==> src/rtl/alu_seq.sv <==
// Registered ALU with start/busy/done handshake: single-cycle logic/arithmetic/shift ops
// and a WIDTH-cycle shift-add multiplier. Result and Z/N/V flags update only with done.
module alu_seq #(
   parameter int WIDTH = 16
) (
   input  logic             clk,
   input  logic             reset,
   input  logic             start,
   input  logic [2:0]       ALUop,
   input  logic [WIDTH-1:0] Ain,
   input  logic [WIDTH-1:0] Bin,
   output logic [WIDTH-1:0] out,
   output logic             Z,
   output logic             N,
   output logic             V,
   output logic             busy,
   output logic             done
);

   localparam int CW = $clog2(WIDTH);

   localparam logic [2:0] OP_ADD = 3'b000;
   localparam logic [2:0] OP_SUB = 3'b001;
   localparam logic [2:0] OP_AND = 3'b010;
   localparam logic [2:0] OP_NOT = 3'b011;
   localparam logic [2:0] OP_MUL = 3'b100;
   localparam logic [2:0] OP_LSL = 3'b101;
   localparam logic [2:0] OP_LSR = 3'b110;
   localparam logic [2:0] OP_ASR = 3'b111;

   typedef enum logic {IDLE, MUL} state_t;

   state_t           state_reg, state_next;
   logic [CW-1:0]    cnt_reg;
   logic [WIDTH-1:0] acc_reg, mcand_reg, mplier_reg, out_reg;
   logic             z_reg, n_reg, v_reg, done_reg;

   logic             issue_op, issue_mul, finish_mul, last_iter;
   logic [WIDTH-1:0] alu_r, lsr_r, asr_r, acc_step;
   logic             alu_v;

   // Right shifts built bit by bit; only the fill bit differs between lsr and asr.
   generate
      for (genvar gi = 0; gi < WIDTH - 1; gi++) begin : g_shr
         assign lsr_r[gi] = Ain[gi+1];
         assign asr_r[gi] = Ain[gi+1];
      end
   endgenerate
   assign lsr_r[WIDTH-1] = 1'b0;
   assign asr_r[WIDTH-1] = Ain[WIDTH-1];

   always_comb begin
      alu_r = '0;
      alu_v = 1'b0;
      case (ALUop)
         OP_ADD: begin
            alu_r = Ain + Bin;
            alu_v = (Ain[WIDTH-1] == Bin[WIDTH-1]) && (alu_r[WIDTH-1] != Ain[WIDTH-1]);
         end
         OP_SUB: begin
            alu_r = Ain - Bin;
            alu_v = (Ain[WIDTH-1] != Bin[WIDTH-1]) && (alu_r[WIDTH-1] != Ain[WIDTH-1]);
         end
         OP_AND:  alu_r = Ain & Bin;
         OP_NOT:  alu_r = ~Bin;
         OP_LSL:  alu_r = {Ain[WIDTH-2:0], 1'b0};
         OP_LSR:  alu_r = lsr_r;
         OP_ASR:  alu_r = asr_r;
         default: alu_r = '0;
      endcase
   end

   assign last_iter = (cnt_reg == CW'(WIDTH - 1));
   assign acc_step  = mplier_reg[0] ? (acc_reg + mcand_reg) : acc_reg;

   always_ff @(posedge clk) begin
      if (reset) state_reg <= IDLE;
      else       state_reg <= state_next;
   end

   always_comb begin
      state_next = state_reg;
      case (state_reg)
         IDLE:    if (start && ALUop == OP_MUL) state_next = MUL;
         MUL:     if (last_iter) state_next = IDLE;
         default: state_next = IDLE;
      endcase
   end

   always_comb begin
      issue_op   = (state_reg == IDLE) && start && (ALUop != OP_MUL);
      issue_mul  = (state_reg == IDLE) && start && (ALUop == OP_MUL);
      finish_mul = (state_reg == MUL) && last_iter;
      busy       = (state_reg == MUL);
   end

   always_ff @(posedge clk) begin
      if (reset) begin
         out_reg    <= '0;
         z_reg      <= 1'b0;
         n_reg      <= 1'b0;
         v_reg      <= 1'b0;
         done_reg   <= 1'b0;
         acc_reg    <= '0;
         mcand_reg  <= '0;
         mplier_reg <= '0;
         cnt_reg    <= '0;
      end else begin
         done_reg <= issue_op || finish_mul;
         if (issue_op) begin
            out_reg <= alu_r;
            z_reg   <= (alu_r == '0);
            n_reg   <= alu_r[WIDTH-1];
            v_reg   <= alu_v;
         end
         if (issue_mul) begin
            mcand_reg  <= Ain;
            mplier_reg <= Bin;
            acc_reg    <= '0;
            cnt_reg    <= '0;
         end
         if (state_reg == MUL) begin
            acc_reg    <= acc_step;
            mcand_reg  <= {mcand_reg[WIDTH-2:0], 1'b0};
            mplier_reg <= {1'b0, mplier_reg[WIDTH-1:1]};
            cnt_reg    <= cnt_reg + 1'b1;
         end
         // Final iteration's partial sum goes straight to the result; products wrap silently.
         if (finish_mul) begin
            out_reg <= acc_step;
            z_reg   <= (acc_step == '0);
            n_reg   <= acc_step[WIDTH-1];
            v_reg   <= 1'b0;
         end
      end
   end

   assign out  = out_reg;
   assign Z    = z_reg;
   assign N    = n_reg;
   assign V    = v_reg;
   assign done = done_reg;

endmodule

==> config.mk <==
export PLATFORM = asap7
export DESIGN_NAME = alu_seq
export DESIGN_NICKNAME = d
export VERILOG_FILES = /design/src/rtl/alu_seq.sv
export SDC_FILE = /design/constraint.sdc
export NUM_CORES = 1
export LEC_CHECK = 0
export ABC_CLOCK_PERIOD_IN_PS = 320
export BUFFER_PORTS_ARGS = -buffer_cell BUFx2_ASAP7_75t_R
export CAP_MARGIN = 20
export CORE_ASPECT_RATIO = 1.75
export CORE_UTILIZATION = 45
export CORNER = BC
export CTS_BUF_LIST = BUFx16f_ASAP7_75t_R
export CTS_CLUSTER_DIAMETER = 25
export DETAILED_ROUTE_END_ITERATION = 7
export PLACE_DENSITY_LB_ADDON = 0.15
export SYNTH_ARGS = -nofsm -noshare
export SYNTH_HDL_FRONTEND = slang
export SYNTH_SLANG_ARGS = --single-unit
==> constraint.sdc <==
# times in ps, capacitances in fF
create_clock -name clk -period 320 [get_ports clk]
set_input_delay 32 -clock clk [delete_from_list [all_inputs] [get_ports clk]]
set_output_delay 32 -clock clk [all_outputs]
set_load 1 [all_outputs]
==> results of run 1 <==
[final timing paths]
check                        startpoint  depth (start not counted)                          end  slack, ps
min                             Bin[15]                          3  mplier_reg[15]$_SDFFE_PP0P_         29
max reg2reg     acc_reg[1]$_SDFFE_PP0P_                         12               Z$_SDFFE_PP0P_          5
min reg2reg  mplier_reg[1]$_SDFFE_PP0P_                          1   mplier_reg[0]$_SDFFE_PP0P_         35
max             acc_reg[1]$_SDFFE_PP0P_                         12               Z$_SDFFE_PP0P_          5
[power breakdown]
part | internal (mW) | switching, mW
combinational | 0.187 | 0.190
clock | 0.290 | 0.160
sequential | 0.361 | 0.0112
[logic make-up after synthesis]
| kind of cell | share of synthesized area |
|---|---|
| xor gates and xnor gates | 0.0975 |
| DFF | 0.193 |
| and+or+nand+nor | 0.233 |
| buffers and inverters | 0.0864 |
| adders and majority gates | 0.0419 |
| AOI/OAI and AO/OA | 0.348 |
[stage by stage]
| step | utilization | power [mW] |
|---|---|---|
| global route | 0.516 | 1.23 |
| detailed placement | 0.500 | 0.755 |
| finish | 0.516 | 1.20 |
| floorplan | - | 0.676 |
| global placement | 0.500 | 0.754 |
| CTS | 0.516 | 1.20 |
[area by class of cell]
cell class	count	area (µm²)	share of cell area
Inverter	81	3.62	0.0295
Tap cell	150	4.37	0.0357
Timing Repair Buffer	139	11.5	0.0939
Clock buffer	10	3.21	0.0262
Multi-Input combinational cell	665	78.3	0.640
Sequential cell	72	21.0	0.172
Clock inverter	6	0.394	0.00322
[cells in the final DEF (no fill, tap or decap), drive strengths merged, types with 2 or more instances in the layout]
| cell | n |
|---|---|
| OAI22 | 19 |
| AND4 | 11 |
| OR4 | 9 |
| AND5 | 5 |
| AO21 | 37 |
| AO211 | 2 |
| NOR3 | 6 |
| MAJ | 30 |
| OAI21 | 7 |
| OR5 | 2 |
| INV | 87 |
| OA22 | 11 |
| BUF | 149 |
| NAND2 | 30 |
| AOI221 | 15 |
| AO222 | 2 |
| AND2 | 54 |
| AO32 | 15 |
| OA21 | 61 |
| NOR2 | 50 |
| AO221 | 18 |
| AOI21 | 16 |
| FA | 3 |
| AOI211 | 22 |
| OR3 | 40 |
| XNOR2 | 45 |
| AND3 | 32 |
| AO22 | 15 |
| XOR2 | 21 |
| OA211 | 34 |
| AO31 | 3 |
| AOI22 | 9 |
| OA31 | 4 |
| OR2 | 35 |
| DFFHQN | 72 |
[metal layers]
metal	up-vias	share of wire	track usage
M4	69	0.046	0.0128
M6	0	0	0
M3	392	0.60	0.290
M5	0	0.030	0.0294
M1	3356	-	-
M2	4922	0.33	0.207
M7	-	0	0
[what timing repair did]
action,4_1_cts,5_1_grt
setup buffers,0,0
setup endpoints to repair,0,1
resized for setup,0,3
[worst max-delay path: stages (launching register included)]
cell	delay [ps]
DFFHQNx1	40
INVx2	12
FAx1	20
MAJx2	26
OA21x2	21
OR3x1	24
AO21x2	21
AO32x1	32
XOR2x2	29
AND3x1	21
OA21x2	16
OA211x2	21
OA31x2	19
==> results.txt, run 1 <==
For this design, the CTS-stage hold fixing added 0 buffers. STA classifies the critical path startpoint as a flop. The count of pins on the block boundary is 59.

The count of H-tree levels built during CTS came out at 3. The hold violation total from the final report came to 0. The layout cell share with drive strength beyond 1 is 0.479. The standard-cell row count is 75. The number of buffers on the longest clock path came out at 2. Setup violations remaining at the end of the flow were counted as 0.

From bottom edge to top edge, the die measures 22.6 µm. After detailed routing, the number of remaining DRC violations is 0. The overall track demand over capacity in global routing is 0.114.

The tree is rooted in a BUFx16f. The category of the critical setup timing path is reg -> reg. The final net count is 1,009.

The setup skew after layout came out at 4.32 ps. The signal arrival time at the worst endpoint is 343 ps. The detailed-routed wire length on M3 is 1.74 mm. Once routing completed, OpenROAD measured the worst setup slack at 5.11 ps. The placeable core area is 237 µm². The number of buffers created by CTS is 9. The wire length on M4 came out at 134 µm. The die covers 310 µm². In the post-synthesis netlist, the biggest area contributors are DFFHQNx1 19%, XNOR2x2 6.5%, OA21x2 5.7%, AND2x2 4.3%, BUFx2 4.3%. The Yosys warning count came out at 1.

The headroom to the max-slew limit came out at 0.465. The proportion of netlist area held by the largest area contributor came out at 0.193. The post-route minimum period is 315 ps. For this run, the register share of the synthesized area comes to 0.193. The number of inserted diodes is 0. The worst setup path is captured at a flop.

TritonCTS built the clock tree. The worst hold path belongs to the class in -> reg. The run finished with clean final reports. The initial cell density of the core is 0.458. In the synthesized netlist the dominant register cell turns out to be DFFHQNx1.

The final instance count without filler cells came out at 1,123. The dominant cell by count in the synthesized netlist is INVx1. The standard cell area after detailed placement is 119 µm². Along the worst path, the maximum fanout reaches 4. Counting instances in the post-synthesis netlist gives the leading cell types as 78 x INVx1, 72 x DFFHQNx1, 64 x BUFx2.

Setup repair after global routing could not meet its margin everywhere. The max-slew violation count is 0. The final HPWL from detailed placement is 2.36 mm. The first-pass detailed-route iteration total came out at 4. The detail route stage leaves a number of antenna-violating nets equal to 0.

The number of flip-flops and latches in the synthesized netlist came out at 72. The post-placement setup slack came out at -2.15 ps. The final weighted congestion in routability-driven placement came out at 0.614. The final period utilization is 0.984.

The final instance area came out at 122 µm². The width of the die is 13.7 µm. The fill cell instance count of the final layout came out at 1,372.

The max-cap check violation count is 0. The synthesized area divided by synthesized cell count is 0.122 µm². On the final layout, the worst hold slack is 29.5 ps.

The global-route wire length before repair came out at 4.42 mm. The leakage power came out at 82.4 nW. The worst-case vdd ir drop is 3190 µV.

The top achievable clock speed came out at 3180 MHz. The synthesized netlist occupies a cell area of 109 µm². During placement, the flow inserted port buffers numbering 58. The total clock sinks came out at 72. The number of nets in the synthesized netlist came out at 934. The final-layout setup total negative slack came out at 0 ps. The total routed wire length on the M2 layer is 954 µm.

The overall overflow remaining after global route is 0. The via count of the first global-routing pass came out at 8,100. The number of DRC violations after detailed-routing iteration 0 came out at 182. For the pin with the worst max-slew slack, the measured transition is 171 ps. The post-synthesis cell count came out at 893. After synthesis, the netlist uses 45 different library cells.

The clock latency on the worst-skew pair is 39 ps. The pin count of the biggest net entering global routing came out at 52. The fraction of synthesis flops using an asynchronous set or reset pin is 0.

After detailed routing, the total wire length is 2.92 mm. The synthesis-to-layout area growth is 12.6%. The total via count in the routed design is 8,739. The number of vias per cell is 7.78.

The endpoint required time on the critical path came out at 348 ps. The power density over cell area is 9790 nW/µm². The average detailed-routed wire length per instance came out at 2.60 µm. The largest area contributor in the synthesized netlist is DFFHQNx1.

The clock-pin slew on the worst setup and hold paths came out at 11 ps. The number of cells after detailed placement came out at 1,107.
(Power assumes the default switching activity.)
==> run 2, diff against run 1 <==
--- a/config.mk
+++ b/config.mk
@@ -5,7 +5,7 @@
 export SDC_FILE = /design/constraint.sdc
 export NUM_CORES = 1
 export LEC_CHECK = 0
-export ABC_CLOCK_PERIOD_IN_PS = 320
+export ABC_CLOCK_PERIOD_IN_PS = 390
 export BUFFER_PORTS_ARGS = -buffer_cell BUFx2_ASAP7_75t_R
 export CAP_MARGIN = 20
 export CORE_ASPECT_RATIO = 1.75
==> constraint.sdc (replaced) <==
# times in ps, capacitances in fF
create_clock -name clk -period 390 [get_ports clk]
set_input_delay 39 -clock clk [delete_from_list [all_inputs] [get_ports clk]]
set_output_delay 39 -clock clk [all_outputs]
set_load 1 [all_outputs]
==> results.txt, run 2 (synthesis results as in run 1) <==
The number of post-CTS setup repair buffers came out at 0 (unchanged). The overall track demand over capacity in global routing came to 0.111 (-0.00245). The hold-critical path depth is 3 (unchanged). The total via count in the routed design came out at 8,304 (-5.0%). The headroom to the max-slew limit came out at 0.476 (+0.0108). In this run the worst hold path is classified as in -> reg. The pin count of the biggest net entering global routing is 53 (+1.9%).

The most common cell after layout, fill and taps aside is INVx1. The category of the critical setup timing path is reg -> reg. The worst-case vdd ir drop is 2870 µV (-10%). The number of vias per cell is 7.86 (+0.96%). The average detailed-routed wire length per instance came out at 2.73 µm (+4.8%). Setup repair after global routing left no endpoint under its margin. The internal power contribution is 0.693 mW (-17%).

The peak fanout along the critical path is 6 (+2). The reg-to-reg endpoint is Z$_SDFFE_PP0P_. The worst setup path is launched from a flop. The max-cap check violation count came out at 0 (unchanged). The net switching power is 0.299 mW (-17%). The leakage power is 76.5 nW (-7.2%). The count of pins on the block boundary came out at 59 (unchanged).

The initial cell density of the core was 0.458 (unchanged). The height of the chip came to 22.6 µm (unchanged). The length in cells of the worst reg-to-reg path is 12 (unchanged). The number of hold buffers added after CTS is 0 (unchanged). The clock latency on the worst-skew pair is 38 ps (about the same). The top achievable clock speed came to 3000 MHz (-5.5%). The count of H-tree levels built during CTS came to 3 (unchanged). The final-layout setup total negative slack came out at 0 ps (unchanged).

The clock-pin slew on the worst setup and hold paths is 8 ps (-3 ps). The number of buffers created by CTS came out at 9 (unchanged). The die footprint came out at 310 µm² (unchanged). The max-slew violation count was 0 (unchanged). The hold violation total from the final report is 0 (unchanged). The first-pass detailed-route iteration total came out at 4 (unchanged). The worst register-to-register path begins at mcand_reg[0]$_SDFFE_PP0P_. The proportion of power drawn by flip-flops and latches is 0.308 (-0.002). The number of buffers on the longest clock path is 2 (unchanged). The overall overflow remaining after global route came out at 0 (unchanged). The flow ran to the end, and the final reports show no timing, DRC or antenna violations. The final period utilization was 0.855 (-0.130).

The count of buffers from port buffering came to 58 (unchanged). The highest metal layer carrying signal wires in the routed design is M5. The post-cts sizing count came out at 0 (unchanged). The width of the die came out at 13.7 µm (unchanged).

In the layout the commonest cells are 78 x INVx1, 72 x DFFHQNx1, 61 x OA21x2. The standard-cell row count is 75 (unchanged). The number of DRC violations after detailed-routing iteration 0 is 208 (+14%). The part of the power in combinational logic came to 0.287 (-0.027). The endpoint of the worst hold-timing path is mcand_reg[0]$_SDFFE_PP0P_. The count of antenna-violating nets left after detailed routing came to 0 (unchanged). The number of inserted diodes is 0 (unchanged). The final HPWL from detailed placement was 2.30 mm (-2.6%). The final net count is 943 (-6.5%). The tree is rooted in a BUFx16f.

The synthesis-to-layout area growth is 7.45%. The total length of routed wires was 2.88 mm (-1.3%). The count of unresolved DRC violations after routing came out at 0 (unchanged). The wire length on M4 came out at 133 µm (-0.75%). The power density over cell area is 8490 nW/µm² (-13%). The total clock sinks was 72 (unchanged). The worst hold-check slack came to 33.7 ps (+4.22 ps).

The TritonCTS clock tree is built. The minimum setup slack among reg-to-reg paths is 57 ps (+52 ps). The post-route minimum period was 333 ps (+18.4 ps).

The via count of the first global-routing pass was 7,820 (-3.5%). The setup skew after layout was 2.96 ps (-1.36 ps). The final weighted congestion in routability-driven placement came out at 0.616 (+0.28%). The endpoint required time on the critical path came to 418 ps (+70 ps). The total routed wire length on the M2 layer is 946 µm (-0.84%).

The global-route wire length before repair is 4.28 mm (-3.2%). The final count of negative-setup-slack endpoints is 0 (unchanged). The placeable core area came out at 237 µm² (unchanged). The worst hold path begins at Ain[0].

The transition at the pin with the smallest max-transition slack came out at 168 ps (-3.45 ps). The clock power share came out at 0.405 (+0.029). The detailed-routed wire length on M3 is 1.71 mm (-2.0%). STA classifies the critical path endpoint as a flop. The signal arrival time at the worst endpoint came out at 361 ps (+18 ps). The share of total power consumed by net switching came out at 0.301 (about the same). The layout cell share with drive strength beyond 1 is 0.439 (-0.0401).
run 2: how the worst max path moves through the flow:
stage	startpoint	endpoint	slack (ps)	depth (start not counted)
floorplan	mcand_reg[0]$_SDFFE_PP0P_	Z$_SDFFE_PP0P_	72	13
global placement	ALUop[1]	Z$_SDFFE_PP0P_	50	11
detailed placement	ALUop[1]	Z$_SDFFE_PP0P_	48	11
CTS	mcand_reg[0]$_SDFFE_PP0P_	Z$_SDFFE_PP0P_	57	12
global route	mcand_reg[0]$_SDFFE_PP0P_	Z$_SDFFE_PP0P_	50	12
finish	mcand_reg[0]$_SDFFE_PP0P_	Z$_SDFFE_PP0P_	57	12
run 2: through the flow:
stage | total power [mW] | instance area (µm²) | std cells | setup slack (ps) | utilization
after floorplan | 0.555 | 109 | 893 | 71.8 | -
after CTS | 0.993 | 117 | 1057 | 56.9 | 0.492
final | 0.992 | 117 | 1057 | 56.7 | 0.492
after global routing | 1.01 | 117 | 1057 | 49.5 | 0.492
after global placement | 0.597 | 113 | 1041 | 49.5 | 0.476
after detailed placement | 0.597 | 113 | 1041 | 47.9 | 0.476
run 2: cell type report:
type	instances	area, µm²
Fill cell	1291	121
Multi-Input combinational cell	665	78.3
Sequential cell	72	21.0
Timing Repair Buffer	73	5.60
Tap cell	150	4.37
Inverter	81	3.59
Clock buffer	11	3.53
Clock inverter	5	0.394
run 2: power groups by stage:
stage	Combinational [mW]	Sequential, mW	Clock [mW]
after floorplan	0.245	0.310	0
after global placement	0.284	0.313	0
after detailed placement	0.284	0.313	0
after CTS	0.284	0.306	0.403
after global routing	0.295	0.306	0.412
final	0.284	0.306	0.402
run 2: layer usage:
metal	up-vias	track usage
M7	-	0
M6	0	0
M5	0	0.0316
M4	61	0.0131
M3	350	0.280
M2	4670	0.204
M1	3223	-
run 2: critical path, cell delays in order, from the launching register on:
cell	delay (ps)
DFFHQNx1	54
NOR2x1	16
FAx1	22
MAJx2	27
OA21x2	21
OR3x1	23
AO21x1	20
AO32x1	30
XOR2x2	30
AND3x1	20
OA21x2	16
OA211x2	20
OA31x2	18
==> run 3, diff against run 2 <==
--- a/config.mk
+++ b/config.mk
@@ -8,6 +8,8 @@
 export ABC_CLOCK_PERIOD_IN_PS = 390
 export BUFFER_PORTS_ARGS = -buffer_cell BUFx2_ASAP7_75t_R
 export CAP_MARGIN = 20
+export CELL_PAD_IN_SITES_DETAIL_PLACEMENT = 1
+export CELL_PAD_IN_SITES_GLOBAL_PLACEMENT = 1
 export CORE_ASPECT_RATIO = 1.75
 export CORE_UTILIZATION = 45
 export CORNER = BC
==> results.txt, run 3 (synthesis results as in run 1) <==
The final HPWL from detailed placement came to 2.40 mm (+4.5%). The die footprint is 310 µm² (unchanged). In this run the worst hold path is classified as in -> reg. The number of DRC violations after detailed-routing iteration 0 is 164 (-21%). The category of the critical setup timing path is reg -> reg. The clock-pin slew on the worst setup and hold paths came out at 8 ps (about the same).

The pin count of the biggest net entering global routing is 42 (-21%). The post-cts sizing count came out at 0 (unchanged). The global-route wire length before repair came out at 4.53 mm (+6.0%). The final instance area is 116 µm² (-0.41%). The number of vias per cell is 8.05 (+2.5%). The library cell used most frequently in the layout, excluding fill and tap cells, is INVx1.

The max-slew violation count is 0 (unchanged). The total via count in the routed design came out at 8,524 (+2.6%). The total length of routed wires is 3.00 mm (+4.1%). The average detailed-routed wire length per instance came out at 2.83 µm (+3.9%).

STA classifies the critical path endpoint as a flop. Among the stages of the critical path, the cell type that occurs most often is OA21x2. The power density over cell area came out at 8050 nW/µm² (-5.3%). Setup repair after global routing left no endpoint under its margin. The signal arrival time at the worst endpoint is 365 ps (+4 ps). The hold violation total from the final report came out at 0 (unchanged). The top achievable clock speed is 2980 MHz (-0.81%). In this run the critical register-to-register path is launched from mcand_reg[0]$_SDFFE_PP0P_. The number of hold buffers added after CTS was 0 (unchanged). The cell with the biggest individual delay on the critical path is DFFHQNx1. The run finished with clean final reports. The final weighted congestion in routability-driven placement is 0.613 (-0.49%). The post-placement setup slack came to 44.9 ps (-2.98 ps). The height of the chip is 22.6 µm (unchanged).

The number of cells after detailed placement is 1,043 (+0.19%). The signal on the critical path passes through NOR2x1, FAx1, MAJx2, OA21x2, OR3x1, AO21x1, AO32x1, XOR2x2, AND3x1, OA21x2, OA211x2, OA31x2. TritonCTS built the clock tree. The number of buffers created by CTS was 9 (unchanged). The standard-cell row count is 75 (unchanged). The synthesis-to-layout area growth is 7.00%. The count of antenna-violating nets left after detailed routing is 0 (unchanged). The post-route minimum period is 336 ps (+2.73 ps). Leaving out fill and tap cells, the most frequent cells in the layout are 81 x INVx1, 72 x DFFHQNx1, 61 x OA21x2. The setup skew after layout was 6.35 ps (+3.39 ps).

The final period utilization is 0.862 (+0.00700). The worst hold-check slack was 32.7 ps (-0.982 ps). The final-layout setup total negative slack is 0 ps (unchanged). The kind of start point of the critical path is a flop. The final setup slack of the worst path came out at 54.0 ps (-2.73 ps).

The transition at the pin with the smallest max-transition slack came out at 161 ps (-6.79 ps). The count of H-tree levels built during CTS is 3 (unchanged). The final net count is 945 (+0.21%).

The final cell utilization of the core came out at 0.490 (-0.00203). The count of pins on the block boundary is 59 (unchanged). The overall track demand over capacity in global routing came to 0.116 (+0.00511). The max-cap check violation count was 0 (unchanged). The final instance count without filler cells came out at 1,059 (+0.19%). The number of buffers on the longest clock path is 2 (unchanged). The number of inserted diodes came to 0 (unchanged). The initial cell density of the core is 0.458 (unchanged). The fill cell instance count of the final layout was 1,654 (+28%). The count of buffers from port buffering was 58 (unchanged). The total power is 0.936 mW (-5.7%).

The peak fanout along the critical path is 6 (unchanged). The via count of the first global-routing pass is 8,247 (+5.5%). In this run the clock root is driven by a BUFx16f. The leakage power is 75.9 nW (-0.69%). The first-pass detailed-route iteration total is 4 (unchanged). The width of the die was 13.7 µm (unchanged). The standard cell area after detailed placement came out at 113 µm² (+0.16%).

The overall overflow remaining after global route came to 0 (unchanged). The count of unresolved DRC violations after routing was 0 (unchanged). The total clock sinks came out at 72 (unchanged). The critical path's largest stage delay was 54 ps (about the same). The worst-case vdd ir drop is 3700 µV (+29%). The placeable core area came to 237 µm² (unchanged). The number of post-CTS setup repair buffers came out at 0 (unchanged). The headroom to the max-slew limit came to 0.497 (+0.0212).

The final count of negative-setup-slack endpoints is 0 (unchanged). The endpoint required time on the critical path is 419 ps (about the same). Tracing the worst setup path back leads to its startpoint at mcand_reg[0]$_SDFFE_PP0P_. The layout cell share with drive strength beyond 1 is 0.437 (-0.00207). The startpoint identified for the worst hold timing path is Ain[0].

The clock latency on the worst-skew pair is 41 ps (+2 ps).
-- run 3: changes by cell type in the layout (fill, tap and decap cells not counted) --
cell,delta
INVx1,+3
BUFx16f,-2
BUFx3,+2
INVx2,+2
INVx3,-2
INVx6,-1
-- run 3: path summary, 6_finish.rpt --
path / end / slack, ps / cells after the start
max reg2reg: Z$_SDFFE_PP0P_ / 54 / 12
min reg2reg: mplier_reg[10]$_SDFFE_PP0P_ / 37 / 1
min: mcand_reg[0]$_SDFFE_PP0P_ / 33 / 3
max: Z$_SDFFE_PP0P_ / 54 / 12
-- run 3: area by class of cell --
type / instances / area [µm²] / share of cell area
inverter: 81 / 3.59 / 0.0308
tap: 150 / 4.37 / 0.0376
sequential: 72 / 21.0 / 0.181
multi-input combinational: 665 / 78.3 / 0.673
clock inverter: 7 / 0.379 / 0.00326
clock buffer: 9 / 2.89 / 0.0248
timing repair buffer: 75 / 5.77 / 0.0496
-- run 3: worst max-delay path, delay by kind of cell (launching register included) --
family          cells  cell delay, ps
compound gates      6             128
fa+ha+maj           2              49
flops               1              54
simple gates        3              61
xor+xnor            1              30
-- run 3: power by group --
part	internal, mW	total [mW]	switching, mW
Sequential	0.296	0.307	0.0104
Combinational	0.135	0.286	0.151
Clock	0.214	0.343	0.129
-- run 3: per-layer routing --
metal	wire, µm	GRT usage	vias up
M7	0	0	-
M6	0	0	0
M5	124	0.0406	0
M4	130	0.0155	78
M3	1760	0.288	339
M2	990	0.211	4880
M1	-	-	3227
